<file path="config.mk">
export PLATFORM = ihp-sg13g2
export DESIGN_NAME = branch_sequencer_flat
export DESIGN_NICKNAME = d
export VERILOG_FILES = /design/src/rtl/branch_sequencer_if.sv /design/src/rtl/branch_sequencer.sv /design/src/flat_wrapper.sv
export SDC_FILE = /design/constraint.sdc
export NUM_CORES = 1
export LEC_CHECK = 0
export BUFFER_PORTS_ARGS = -buffer_cell sg13g2_buf_2
export CORE_MARGIN = 20
export CORE_UTILIZATION = 60
export CTS_CLUSTER_SIZE = 5
export DETAILED_ROUTE_END_ITERATION = 8
export PLACE_DENSITY = 0.95
export SYNTH_ARGS = -nofsm -noshare
export SYNTH_HDL_FRONTEND = slang
export SYNTH_SLANG_ARGS = --single-unit
</file>
<file path="constraint.sdc">
create_clock -name clk -period 2.8 [get_ports clk]
set_input_delay 0.42 -clock clk [delete_from_list [all_inputs] [get_ports clk]]
set_output_delay 0.42 -clock clk [all_outputs]
set_load 0.01 [all_outputs]
</file>
<file path="src/rtl/branch_sequencer_if.sv">
// Decode / ALU / PC-update handshake bundle for the branch sequencer.
// The master modport is the sequencer's view; slave is the surrounding datapath.
interface branch_sequencer_if;
  logic       instr_valid;
  logic [5:0] opcode;
  logic       instr_ready;
  logic       alu_start;
  logic [2:0] alu_op;
  logic       alu_done;
  logic       alu_zero;
  logic       pc_write;
  logic [1:0] pc_src;
  logic       flush;

  modport master (
    input  instr_valid, opcode, alu_done, alu_zero,
    output instr_ready, alu_start, alu_op, pc_write, pc_src, flush
  );

  modport slave (
    output instr_valid, opcode, alu_done, alu_zero,
    input  instr_ready, alu_start, alu_op, pc_write, pc_src, flush
  );
endinterface

</file>
<file path="src/rtl/branch_sequencer.sv">
// Multicycle BEQ/BNE sequencer: launches an ALU subtract, resolves taken from the
// zero flag, issues one PC-update pulse and keeps saturating branch statistics.
module branch_sequencer #(
  parameter int unsigned CNT_W       = 16,
  parameter int unsigned ALU_TIMEOUT = 8,
  parameter int unsigned TMO_W       = 4
) (
  input  logic               clk,
  input  logic               reset,
  branch_sequencer_if.master bus,
  output logic               busy,
  output logic               tmo_err,
  output logic [CNT_W-1:0]   branch_count,
  output logic [CNT_W-1:0]   taken_count
);

  localparam logic [5:0] OpBeq  = 6'h04;
  localparam logic [5:0] OpBne  = 6'h05;
  localparam logic [2:0] AluAdd = 3'b010;
  localparam logic [2:0] AluSub = 3'b110;

  typedef enum logic [1:0] {StIdle, StLaunch, StExec, StUpdate} state_t;

  state_t             state_q;
  logic               alu_start_q;
  logic [2:0]         alu_op_q;
  logic               pc_write_q;
  logic [1:0]         pc_src_q;
  logic               flush_q;
  logic               tmo_err_q;
  logic [CNT_W-1:0]   branch_count_q;
  logic [CNT_W-1:0]   taken_count_q;
  logic [TMO_W-1:0]   tmo_cnt_q;
  logic               is_branch_q;
  logic               is_bne_q;
  logic               taken_q;

  logic               is_br_op;
  logic               res_taken;
  logic [TMO_W-1:0]   tmo_nxt;

  assign is_br_op  = (bus.opcode == OpBeq) || (bus.opcode == OpBne);
  assign res_taken = is_bne_q ? ~bus.alu_zero : bus.alu_zero;
  assign tmo_nxt   = tmo_cnt_q + TMO_W'(1);

  always_ff @(posedge clk) begin
    if (reset) begin
      state_q        <= StIdle;
      alu_start_q    <= 1'b0;
      alu_op_q       <= AluAdd;
      pc_write_q     <= 1'b0;
      pc_src_q       <= 2'b00;
      flush_q        <= 1'b0;
      tmo_err_q      <= 1'b0;
      branch_count_q <= '0;
      taken_count_q  <= '0;
      tmo_cnt_q      <= '0;
      is_branch_q    <= 1'b0;
      is_bne_q       <= 1'b0;
      taken_q        <= 1'b0;
    end else begin
      // Pulse outputs default low; the transition into a state raises them.
      alu_start_q <= 1'b0;
      pc_write_q  <= 1'b0;
      flush_q     <= 1'b0;
      pc_src_q    <= 2'b00;

      case (state_q)
        StIdle: begin
          if (bus.instr_valid) begin
            is_branch_q <= is_br_op;
            is_bne_q    <= (bus.opcode == OpBne);
            if (is_br_op) begin
              state_q     <= StLaunch;
              alu_start_q <= 1'b1;
              alu_op_q    <= AluSub;
            end else begin
              state_q    <= StUpdate;
              taken_q    <= 1'b0;
              pc_write_q <= 1'b1;
            end
          end
        end

        StLaunch: begin
          tmo_cnt_q <= '0;
          state_q   <= StExec;
        end

        StExec: begin
          // A result arriving on the timeout cycle wins over the timeout.
          if (bus.alu_done) begin
            taken_q    <= res_taken;
            pc_write_q <= 1'b1;
            pc_src_q   <= {1'b0, res_taken};
            flush_q    <= res_taken;
            alu_op_q   <= AluAdd;
            state_q    <= StUpdate;
          end else if (tmo_nxt == TMO_W'(ALU_TIMEOUT)) begin
            tmo_cnt_q  <= tmo_nxt;
            tmo_err_q  <= 1'b1;
            taken_q    <= 1'b0;
            pc_write_q <= 1'b1;
            alu_op_q   <= AluAdd;
            state_q    <= StUpdate;
          end else begin
            tmo_cnt_q <= tmo_nxt;
          end
        end

        StUpdate: begin
          if (is_branch_q) begin
            if (branch_count_q != '1) begin
              branch_count_q <= branch_count_q + CNT_W'(1);
            end
            if (taken_q && (taken_count_q != '1)) begin
              taken_count_q <= taken_count_q + CNT_W'(1);
            end
          end
          state_q <= StIdle;
        end

        default: state_q <= StIdle;
      endcase
    end
  end

  assign bus.instr_ready = (state_q == StIdle);
  assign bus.alu_start   = alu_start_q;
  assign bus.alu_op      = alu_op_q;
  assign bus.pc_write    = pc_write_q;
  assign bus.pc_src      = pc_src_q;
  assign bus.flush       = flush_q;
  assign busy            = (state_q != StIdle);
  assign tmo_err         = tmo_err_q;
  assign branch_count    = branch_count_q;
  assign taken_count     = taken_count_q;

endmodule
</file>
<file path="src/flat_wrapper.sv">
// flat-port wrapper written by rule: the top's interface ports become plain ports
module branch_sequencer_flat 
#(
  parameter int unsigned CNT_W       = 16,
  parameter int unsigned ALU_TIMEOUT = 8,
  parameter int unsigned TMO_W       = 4
)
  (clk, reset, busy, tmo_err, branch_count, taken_count, bus_instr_valid, bus_opcode, bus_alu_done, bus_alu_zero, bus_instr_ready, bus_alu_start, bus_alu_op, bus_pc_write, bus_pc_src, bus_flush);
  branch_sequencer_if bus_i ();
  input  logic clk;
  input  logic reset;
  output logic busy;
  output logic tmo_err;
  output logic [CNT_W-1:0] branch_count;
  output logic [CNT_W-1:0] taken_count;
  input wire logic [$bits(bus_i.instr_valid)-1:0] bus_instr_valid;
  input wire logic [$bits(bus_i.opcode)-1:0] bus_opcode;
  input wire logic [$bits(bus_i.alu_done)-1:0] bus_alu_done;
  input wire logic [$bits(bus_i.alu_zero)-1:0] bus_alu_zero;
  output wire logic [$bits(bus_i.instr_ready)-1:0] bus_instr_ready;
  output wire logic [$bits(bus_i.alu_start)-1:0] bus_alu_start;
  output wire logic [$bits(bus_i.alu_op)-1:0] bus_alu_op;
  output wire logic [$bits(bus_i.pc_write)-1:0] bus_pc_write;
  output wire logic [$bits(bus_i.pc_src)-1:0] bus_pc_src;
  output wire logic [$bits(bus_i.flush)-1:0] bus_flush;
  assign bus_i.instr_valid = bus_instr_valid;
  assign bus_i.opcode = bus_opcode;
  assign bus_i.alu_done = bus_alu_done;
  assign bus_i.alu_zero = bus_alu_zero;
  assign bus_instr_ready = bus_i.instr_ready;
  assign bus_alu_start = bus_i.alu_start;
  assign bus_alu_op = bus_i.alu_op;
  assign bus_pc_write = bus_i.pc_write;
  assign bus_pc_src = bus_i.pc_src;
  assign bus_flush = bus_i.flush;
  branch_sequencer #(.CNT_W(CNT_W), .ALU_TIMEOUT(ALU_TIMEOUT), .TMO_W(TMO_W)) u_core (.clk(clk), .reset(reset), .bus(bus_i), .busy(busy), .tmo_err(tmo_err), .branch_count(branch_count), .taken_count(taken_count));
endmodule
</file>
==> results.ini, run 1 <==
[yosys]
synth.avg_cell_area_sq_um = 15.80
yosysSeqAreaShare_pct = 48.52
yosys_warnings = 1
syn_inst = 294
ys_ff_latch = 46
syn-cell-area_sq_um = 4645
synth_cell_type_count = 34

[grt]
grt_pass1_vias = 2290
grtUsageTotal_pct = 7.342
grt_overflow_total = 0
antenna_found_initial = 0
grt_pass1_wl_mm = 13.67
grt_max_degree = 9

[detailed_routing]
wl_per_cell_microns = 21.15
vias = 2367
firstDrtPassIters = 4
viasPerCell = 5.977
drc = 0
route.metal3.wl_mm = 3.601
metal2Wirelength_mm = 4.409
wl_metal4_microns = 360
drt_iter0_markers = 136
drt-total-wl_mm = 8.376
ant_nets = 0

[power]
vdd_ir_drop_max_mv = 2.123
powerDensity_nw_per_um2 = 218.8
p_total_mw = 1.204
p_leak_nw = 134.3

[timing]
slew_viol_final = 0
hold_violations = 0
worst_pin_slew_ns = 0.3987
rsz0062_at_grt = false
finalWorstSetupSlack_ns = 1.402
tns_ns = 0
period_needed_ns = 1.398
setup-violations-final = 0
fin_skew_ns = 0.006741
fin_crit_sh_pct = 49.94
max_freq_mhz = 715.1
drv_fanout = 0
max_slew_margin_pct = 84.10

[critical_path]
rrSetupSlack_ns = 1.54
crit_path_max_incr_delay_ns = 0.21
rr_startpoint = u_core.branch_count[1]
startpoint = u_core.state_q[0]
cp_max_fo = 8
crit_chain = buf_1 > inv_2 > nand2_1 > inv_1 > buf_2
crit_path_start_kind = flop
cp.arrival_ns = 0.98
crit_end = bus_instr_ready
r2r_end = u_core.branch_count[12]
crit_buf_inv = 4
endpoint_kind = primary output
critPathSlowestCell = dfrbpq_1
cpLargestDelayFamily = buffers and inverters
reg2reg_depth = 4
critical_path_cell_count = 5
crit_type = reg2out
cp.required_ns = 2.38

[flow_run]
cap_violations = 0

[clock_tree]
insertion_delay_ns = 0.23
cts_tree = built
clk_pin_slew_ns = 0.04
h-tree-depth = 3
clock_sinks = 46
clock-root-buffer = buf_4
cts_setup_buffers = 0
clk_path_buf_depth = 2
hold_buffers = 0
cts_resized = 0
cts_made_buffers = 9

[run_status]
status = finished clean

[placement]
placement.io_buffers = 50
gp_congestion = 0.5405
pre_cts_slack_ns = 1.441
hpwl_mm = 6.656
placed_cell_area_sq_um = 5362

[die]
rows = 22
start_util_pct = 63.94
die_y_microns = 128.0
coreArea_sq_um = 7265
die_w_microns = 128.0
die_area_sq_um = 16380
tapCellCount = 0
ios = 54

[finish]
n_antenna_cell = 0
synthToLayoutAreaGrowth_pct = 18.48
post-route-util_pct = 75.75
finalNetCount = 407
drive_gt1_share_pct = 16.67
design_area_sq_um = 5503

[min_path]
hold_path.class = reg2reg

cells by family (layout without fill, tap and decap cells):
logic type | Yosys count | in the layout | share of synthesized area, %
AO/OA/AOI/OAI | 59 | 59 | 12.46
XOR/XNOR | 1 | 1 | 0.3125
buffers and inverters | 33 | 88 | 5.273
flip-flops | 46 | 46 | 48.52
multiplexers | 6 | 6 | 2.344
other | 2 | 49 | 0.3125
AND/OR/NAND/NOR | 147 | 147 | 30.78
registers in the layout, summed over array words and instances (netlist names):
signal                cells
u_core.branch_count      16
u_core.taken_count       16
u_core.tmo_cnt_q          4
u_core.state_q            2
u_core.bus.alu_op         1
u_core.bus.alu_start      1
u_core.bus.pc_src         1
u_core.bus.pc_write       1
u_core.is_bne_q           1
u_core.is_branch_q        1
u_core.taken_q            1
u_core.tmo_err            1
worst reg2reg max path: stages, from the launching register on:
cell	delay, ns
dfrbpq_1	0.24
and4_1	0.26
nand3_1	0.22
nor4_1	0.22
mux2_1	0.21
cell type report:
type	instances	area (sq um)
sequential	46	2253
multi-input combinational	213	2132
fill	332	1762
timing repair buffer	60	526.2
tie	49	355.6
clock buffer	9	130.6
inverter	17	94.35
clock inverter	2	10.89
per-layer routing:
| metal | part of all wire [%] | track usage (%) | up-vias |
|---|---|---|---|
| Metal4 | 4.3 | 0.02920 | 2 |
| Metal3 | 43 | 11.16 | 81 |
| Metal5 | 0.048 | 0 | - |
| Metal2 | 53 | 19.18 | 1045 |
| Metal1 | - | - | 1239 |
power by group:
part	total, mW	switching [mW]	internal (mW)
clock network	0.256	0.136	0.120
registers	0.897	0.00333	0.894
logic	0.0512	0.0351	0.0161
synth_stat cells:
cell	count	area, sq um
buf_1	11	79.83
a22oi_1	1	10.85
nor2b_1	18	163.3
nor4_1	10	108.9
buf_4	2	29.03
o21ai_1	17	154.2
inv_2	1	7.258
buf_8	1	23.59
tielo	1	7.258
and3_2	1	12.70
inv_1	16	87.09
tiehi	1	7.258
and2_1	11	99.79
buf_2	2	18.14
nor2_1	21	152.4
mux2_1	6	108.9
nor3_1	17	154.2
and3_1	2	25.40
xnor2_1	1	14.52
or3_1	5	63.50
nand2_1	17	123.4
nand4_1	13	141.5
nor2_2	1	10.89
dfrbpq_1	46	2253
nor4_2	1	21.77
a21oi_1	32	290.3
or4_1	1	14.52
nand3b_1	4	50.80
nand3_1	13	117.9
or2_1	2	18.14
a21o_1	4	50.80
a221oi_1	5	72.58
nor3_2	3	48.99
and4_1	7	101.6
worst min-delay path by stage:
| stage | to | start | cells past startpoint | slack (ns) |
|---|---|---|---|---|
| finish | u_core.tmo_err | u_core.tmo_err | 2 | 0.28 |
| CTS | u_core.tmo_err | u_core.tmo_err | 2 | 0.29 |
| floorplan | u_core.is_bne_q | u_core.is_bne_q | 2 | 0.28 |
| global placement | u_core.tmo_err | u_core.tmo_err | 2 | 0.28 |
| global route | u_core.tmo_err | u_core.tmo_err | 2 | 0.31 |
| detailed placement | u_core.tmo_err | u_core.tmo_err | 2 | 0.28 |
through the flow:
step                hold WS (ns)  cells
global route              0.3076    396
finish                    0.2841    396
floorplan                 0.2828    341
global placement          0.2756    385
detailed placement        0.2781    385
CTS                       0.2903    396
layout by cell type (no fill, tap or decap), types with 2 or more instances in the layout:
cell type and count:
buf_4 9, a21o_1 4, and3_1 2, a221oi_1 5, nand3b_1 4, or3_1 5
or2_1 2, buf_2 50, nand2_1 17, tiehi 47, nor2_1 21, inv_1 18
nand4_1 13, nor2b_1 18, a21oi_1 32, mux2_1 6, and2_1 11, nand3_1 13
buf_1 10, o21ai_1 17, nor4_1 10, nor3_2 3, dfrbpq_1 46, and4_1 7
nor3_1 17, tielo 2
(Power assumes the default switching activity.)
==> run 2: changes to the inputs <==
--- a/config.mk
+++ b/config.mk
@@ -5,12 +5,13 @@
 export SDC_FILE = /design/constraint.sdc
 export NUM_CORES = 1
 export LEC_CHECK = 0
+export ABC_AREA = 1
 export BUFFER_PORTS_ARGS = -buffer_cell sg13g2_buf_2
 export CORE_MARGIN = 20
-export CORE_UTILIZATION = 60
+export CORE_UTILIZATION = 50
 export CTS_CLUSTER_SIZE = 5
 export DETAILED_ROUTE_END_ITERATION = 8
-export PLACE_DENSITY = 0.95
+export PLACE_DENSITY = 0.87
 export SYNTH_ARGS = -nofsm -noshare
 export SYNTH_HDL_FRONTEND = slang
 export SYNTH_SLANG_ARGS = --single-unit
==> constraint.sdc (replaced) <==
create_clock -name clk -period 1.2 [get_ports clk]
set_input_delay 0.18 -clock clk [delete_from_list [all_inputs] [get_ports clk]]
set_output_delay 0.18 -clock clk [all_outputs]
set_load 0.01 [all_outputs]
==> results.ini, run 2 <==
[detailed_routing]
firstDrtPassIters = 4  ; unchanged
vias = 2925  ; +24%
drt-total-wl_mm = 11.99  ; +43%
ant_nets = 0  ; unchanged
wl_per_cell_microns = 22.20  ; +4.9%
drt_iter0_markers = 317  ; +130%
viasPerCell = 5.417  ; -9.4%
drc = 0  ; unchanged

[clock_tree]
clk_path_buf_depth = 2  ; unchanged
clock_sinks = 46  ; unchanged
insertion_delay_ns = 0.24  ; about the same
h-tree-depth = 3  ; unchanged
cts_tree = built
clk_pin_slew_ns = 0.05  ; about the same
clock-root-buffer = buf_4
cts_made_buffers = 9  ; unchanged

[yosys]
synth_cell_type_count = 30  ; -12%
synth_area_leader_cell = dfrbpq_1
yosysMostFrequentCell = nand2_1
yosysSeqAreaShare_pct = 48.69  ; +0.17 points
synth_commonest_cells = nand2_1, nor2_1, dfrbpq_1
syn_inst = 326  ; +11%
synth.avg_cell_area_sq_um = 14.20  ; -10%
yosys_warnings = 1  ; unchanged
yosys-top-cells-area = dfrbpq_1, nand2_1, nor2_1
ys_ff_latch = 46  ; unchanged
synth_top_area_share_pct = 48.69  ; +0.17 points
synth_ff_type = dfrbpq_1
syn-cell-area_sq_um = 4629  ; -0.35%

[placement]
hpwl_mm = 7.144  ; +7.3%
dp_cells = 474  ; +23%
gp_congestion = 0.5255  ; -2.8%
placement.io_buffers = 50  ; unchanged

[critical_path]
crit_chain = nand2_2 > nor2_2 > nand2_2 > nor2_2 > nand2_2 > nor2_2 > buf_1 > nand2_2 > nor2_2 > nand3_1 > nor3_2 > nand3_1 > nand2_2 > buf_2 > xnor2_1 > nor2_1
crit_path_start_kind = flop
crit_path_max_incr_delay_ns = 0.20  ; about the same
cp.arrival_ns = 1.90  ; +0.92 ns
critPathSlowestCell = dfrbpq_2
cpMostUsedCell = nand2_2
endpoint_kind = flop
cp.required_ns = 1.32  ; -1.06 ns
crit_type = reg2reg
cp_max_fo = 5  ; -3

[die]
rows = 24  ; +9.1%
die_area_sq_um = 18550  ; +13%
coreArea_sq_um = 8709  ; +20%
start_util_pct = 53.15  ; -11 points
die_w_microns = 136.2  ; +6.4%
die_y_microns = 136.2  ; +6.4%
tapCellCount = 0  ; unchanged
ios = 54  ; unchanged

[run_status]
violations = negative setup slack
status = complete, but fails checks

[flow_run]
cap_violations = 0  ; unchanged

[timing]
hold-worst-slack_ns = 0.1201  ; -0.1640 ns
drv_fanout = 0  ; unchanged
max_slew_margin_pct = 90.55  ; +6.4 points
period_needed_ns = 1.787
finalWorstSetupSlack_ns = -0.5873  ; -1.989 ns
max_freq_mhz = 559.5
hold_violations = 0  ; unchanged
fin_crit_sh_pct = 148.9
rsz0062_at_grt = true
fin_skew_ns = 0.005877  ; -0.0008642 ns
worst_pin_slew_ns = 0.2370  ; -0.1617 ns
setup-violations-final = 32  ; +32
slew_viol_final = 0  ; unchanged

[power]
p_seq_share_pct = 69.6  ; -4.9 points
powerDensity_nw_per_um2 = 459.8  ; +110%
switching_share_pct = 17.62  ; +3.2 points
p_total_mw = 3.071  ; +160%
pwr-share-clk_pct = 23.2  ; +2.0 points
p_sw_mw = 0.5411  ; +210%
combinationalPowerShare_pct = 7.3  ; +3.0 points
p_leak_nw = 171.3  ; +28%
vdd_ir_drop_max_mv = 2.890  ; +36%
power.internal_mw = 2.530  ; +150%

[grt]
grt_overflow_total = 0  ; unchanged
grt_max_degree = 9  ; unchanged
grtUsageTotal_pct = 8.551  ; +1.2 points
grt_pass1_vias = 2761  ; +21%
antenna_found_initial = 0  ; unchanged
grt_pass1_wl_mm = 17.40  ; +27%

[finish]
drive_gt1_share_pct = 28.70  ; +12 points
n_antenna_cell = 0  ; unchanged
final_cell_mix = buf_1, buf_2, tiehi
synthToLayoutAreaGrowth_pct = 44.30
layoutNonFillerInstCount = 540  ; +36%
final_common_cell = buf_1
finalNetCount = 546  ; +34%
post-route-util_pct = 76.69  ; +0.94 points

[min_path]
hold_path.class = in2reg

[run 2: changes by cell type in the layout (fill, tap and decap cells not counted), moves of 13 or more]
cell and change:
a21oi_1 -16, buf_1 +93, inv_1 +24, nand2_1 +14
nand2_2 +32, nand3_1 +15, nor2_1 +13, nor2_2 +21
nor2b_1 -14, nor3_1 -14, xnor2_1 +13
[run 2: per-stage QoR]
step | setup WS (ns) | setup TNS (ns) | instance area [sq um]
floorplan | -0.4265 | -11.95 | 5048
global placement | -0.2453 | -5.986 | 5870
detailed placement | -0.3853 | -8.819 | 5870
CTS | -0.3507 | -8.539 | 6472
global route | -0.7427 | -18.68 | 6679
finish | -0.5873 | -14.78 | 6679
[run 2: final timing paths]
kind / cells after the start / from / to / slack (ns)
worst min-delay path: 3 / bus_opcode[0] / u_core.is_bne_q / 0.12
worst min register to register: 2 / u_core.tmo_cnt_q[1] / u_core.tmo_cnt_q[1] / 0.30
worst max register to register: 16 / u_core.branch_count[1] / u_core.branch_count[0] / -0.59
worst max-delay path: 16 / u_core.branch_count[1] / u_core.branch_count[0] / -0.59
[run 2: power groups by stage]
stage | sequential [mW] | clock (mW) | combinational (mW)
4_1_cts | 2.14 | 0.712 | 0.208
2_1_floorplan | 2.17 | 0 | 0.131
3_3_place_gp | 2.17 | 0 | 0.199
6_report | 2.14 | 0.712 | 0.223
5_1_grt | 2.14 | 0.789 | 0.249
3_5_place_dp | 2.17 | 0 | 0.204
[run 2: final cells by class]
cell class / count / area (sq um)
Sequential cell: 46 / 2264
Fill cell: 368 / 2030
Tie cell: 49 / 355.6
Timing Repair Buffer: 165 / 1455
Clock inverter: 2 / 10.89
Inverter: 45 / 257.6
Multi-Input combinational cell: 219 / 2168
Clock buffer: 14 / 166.9
[run 2: worst max-delay path, delay by kind of cell, from the launching register on]
family / cells / cell delay [ns]
buffers and inverters: 2 / 0.22
and+or+nand+nor: 13 / 1.16
DFF: 1 / 0.20
xor gates and xnor gates: 1 / 0.09
[run 2: cells by family (layout without fill, tap and decap cells)]
family | count (synthesis) | count (layout) | synth area share [%]
other | 2 | 49 | 0.3136
DFF | 46 | 46 | 48.69
and+or+nand+nor | 170 | 170 | 30.69
AOI/OAI and AO/OA | 34 | 34 | 7.015
xor gates and xnor gates | 15 | 15 | 4.704
buffers and inverters | 59 | 226 | 8.585
[run 2: metal layers]
metal	track usage [%]	wire [microns]	share of wire, %
Metal2	24.47	6574	55
Metal3	10.69	4172	35
Metal4	0.9016	1239	10
Metal5	0	0	0
[run 2: timing repair]
item,CTS,global route
endpoints found under the setup margin,32,33
pin swaps,10,18
hold buffers,0,0
setup buffers,57,11
gates resized for setup,21,38
==> run 3: changes to the inputs <==
--- a/config.mk
+++ b/config.mk
@@ -11,7 +11,7 @@
 export CORE_UTILIZATION = 50
 export CTS_CLUSTER_SIZE = 5
 export DETAILED_ROUTE_END_ITERATION = 8
-export PLACE_DENSITY = 0.87
+export PLACE_DENSITY = 0.74
 export SYNTH_ARGS = -nofsm -noshare
 export SYNTH_HDL_FRONTEND = slang
 export SYNTH_SLANG_ARGS = --single-unit
==> results.ini, run 3 (synthesis results as in run 2) <==
[run_status]
violations = negative setup slack
status = complete, but fails checks

[finish]
final_common_cell = buf_1
n_antenna_cell = 0  ; unchanged
finalNetCount = 545  ; -0.18%
drive_gt1_share_pct = 27.64  ; -1.1 points
synthToLayoutAreaGrowth_pct = 43.04
post-route-util_pct = 76.02  ; -0.67 points
final_cell_mix = buf_1, buf_2, tiehi
multi_input_area_sq_um = 2137  ; -1.4%
regArea_sq_um = 2266  ; about the same
fillCellCount = 405  ; +10%
layoutNonFillerInstCount = 539  ; -0.19%

[grt]
antenna_found_initial = 0  ; unchanged
grt_max_degree = 9  ; unchanged
grt_pass1_wl_mm = 15.93  ; -8.4%
grt_overflow_total = 0  ; unchanged
grt_pass1_vias = 2700  ; -2.2%
grtUsageTotal_pct = 7.719  ; -0.83 points

[placement]
gp_congestion = 0.5247  ; -0.15%
pre_cts_slack_ns = -0.3558  ; +0.02951 ns
placement.io_buffers = 50  ; unchanged
dp_cells = 475  ; +0.21%
hpwl_mm = 7.033  ; -1.6%

[die]
rows = 24  ; unchanged
die_y_microns = 136.2  ; unchanged
tapCellCount = 0  ; unchanged
ios = 54  ; unchanged
die_area_sq_um = 18550  ; unchanged
coreArea_sq_um = 8709  ; unchanged
start_util_pct = 53.15  ; unchanged
die_w_microns = 136.2  ; unchanged

[critical_path]
rr_startpoint = u_core.branch_count[0]
crit_path_start_kind = flop
reg2reg_depth = 15  ; -1
crit_type = reg2reg
cp.required_ns = 1.30  ; -0.02 ns
rrSetupSlack_ns = -0.41  ; +0.18 ns
endpoint_kind = flop
cp_max_fo = 8  ; +3
cp.arrival_ns = 1.71  ; -0.19 ns
r2r_end = u_core.branch_count[4]

[timing]
setup-violations-final = 32  ; unchanged
finalWorstSetupSlack_ns = -0.4087  ; +0.1786 ns
fin_crit_sh_pct = 134.1  ; -15 points
drv_fanout = 0  ; unchanged
fin_skew_ns = 0.01124  ; +0.005361 ns
max_freq_mhz = 621.6  ; +11%
period_needed_ns = 1.609  ; -0.1786 ns
hold_violations = 0  ; unchanged
worst_pin_slew_ns = 0.2080  ; -0.02899 ns
max_slew_margin_pct = 91.70  ; +1.2 points
slew_viol_final = 0  ; unchanged
rsz0062_at_grt = true

[detailed_routing]
drt-total-wl_mm = 10.04  ; -16%
viasPerCell = 4.868  ; -10%
wl_per_cell_microns = 18.63  ; -16%
ant_nets = 0  ; unchanged
drc = 0  ; unchanged
route.metal3.wl_mm = 3.971  ; -4.8%
top_layer = Metal4
drt_iter0_markers = 179  ; -44%
metal2Wirelength_mm = 5.709  ; -13%
firstDrtPassIters = 4  ; unchanged
wl_metal4_microns = 361  ; -71%
vias = 2624  ; -10%

[min_path]
hold_path.class = in2reg
holdPathStages = 2  ; -1
worstHoldStart = reset
min_to = u_core.branch_count[10]

[power]
p_leak_nw = 167.8  ; -2.1%
vdd_ir_drop_max_mv = 4.878  ; +69%
powerDensity_nw_per_um2 = 460.6  ; +0.16%

[clock_tree]
cts_tree = built
hold_buffers = 0  ; unchanged
clk_pin_slew_ns = 0.05  ; about the same
insertion_delay_ns = 0.24  ; about the same
clock_sinks = 46  ; unchanged
h-tree-depth = 3  ; unchanged
clock-root-buffer = buf_4
cts_made_buffers = 9  ; unchanged
clk_path_buf_depth = 2  ; unchanged

[flow_run]
cap_violations = 0  ; unchanged

run 3: cell types whose count changed in the layout (fill, tap and decap cells not counted):
cell      before  now
a21oi_2        7    8
dfrbpq_1      40   39
inv_2          4    3
nor2_2        22   17
nand2_2       32   27
dfrbpq_2       6    7
inv_4          1    2
a21oi_1       16   15
nand2_1       31   36
buf_8          9    7
buf_1        103  100
buf_2         57   61
nor2_1        34   39
run 3: where the power goes:
group / internal (mW) / switching, mW
clock network: 0.328 / 0.361
logic: 0.0834 / 0.138
registers: 2.12 / 0.0165
run 3: metal layers:
metal   vias to the layer above  track usage (%)
Metal1                     1434                -
Metal4                        0          0.07728
Metal2                     1122            20.92
Metal5                        -                0
Metal3                       68            11.10
run 3: stage by stage:
step	hold slack (ns)	power [mW]	setup TNS, ns	cell area, sq um
finish	0.1074	3.049	-10.17	6621
global route	0.09153	3.164	-13.41	6621
CTS	0.08375	3.072	-8.404	6557
detailed placement	0.2893	2.371	-8.441	5870
global placement	0.2840	2.365	-7.029	5870
floorplan	0.2692	2.298	-11.95	5048
run 3: what timing repair did:
item / 4_1_cts / 5_1_grt
setup buffers: 52 / 4
pin swaps: 11 / 13
setup endpoints to repair: 32 / 33
gates resized for setup: 29 / 22
run 3: cell type report:
| class | count | area share (%) |
|---|---|---|
| Inverter | 45 | 3.946 |
| Tie cell | 49 | 5.371 |
| Multi-Input combinational cell | 219 | 32.28 |
| Sequential cell | 46 | 34.23 |
| Clock buffer | 14 | 2.521 |
| Clock inverter | 2 | 0.1644 |
| Timing Repair Buffer | 164 | 21.49 |
run 3: worst max-delay path by stage:
stage / slack (ns) / start / endpoint
floorplan: -0.43 / u_core.taken_count[1] / u_core.taken_count[9]
global placement: -0.31 / u_core.branch_count[1] / u_core.branch_count[13]
detailed placement: -0.36 / u_core.branch_count[1] / u_core.branch_count[4]
CTS: -0.33 / u_core.branch_count[0] / u_core.branch_count[8]
global route: -0.52 / u_core.branch_count[0] / u_core.branch_count[4]
finish: -0.41 / u_core.branch_count[0] / u_core.branch_count[4]
run 3: worst max-delay path, cell delays in order (launching register included):
cell and delay (ns):
dfrbpq_2 0.20, nand2_2 0.06, nor2_2 0.08, nand2_2 0.06, nor2_2 0.07, nand2_2 0.06
nor2_2 0.07, nand2_2 0.06, nor2_2 0.06, nand3_1 0.13, nor3_2 0.13, nand3_1 0.12
nand2_2 0.14, buf_8 0.12, a21oi_1 0.04, nor2_1 0.07
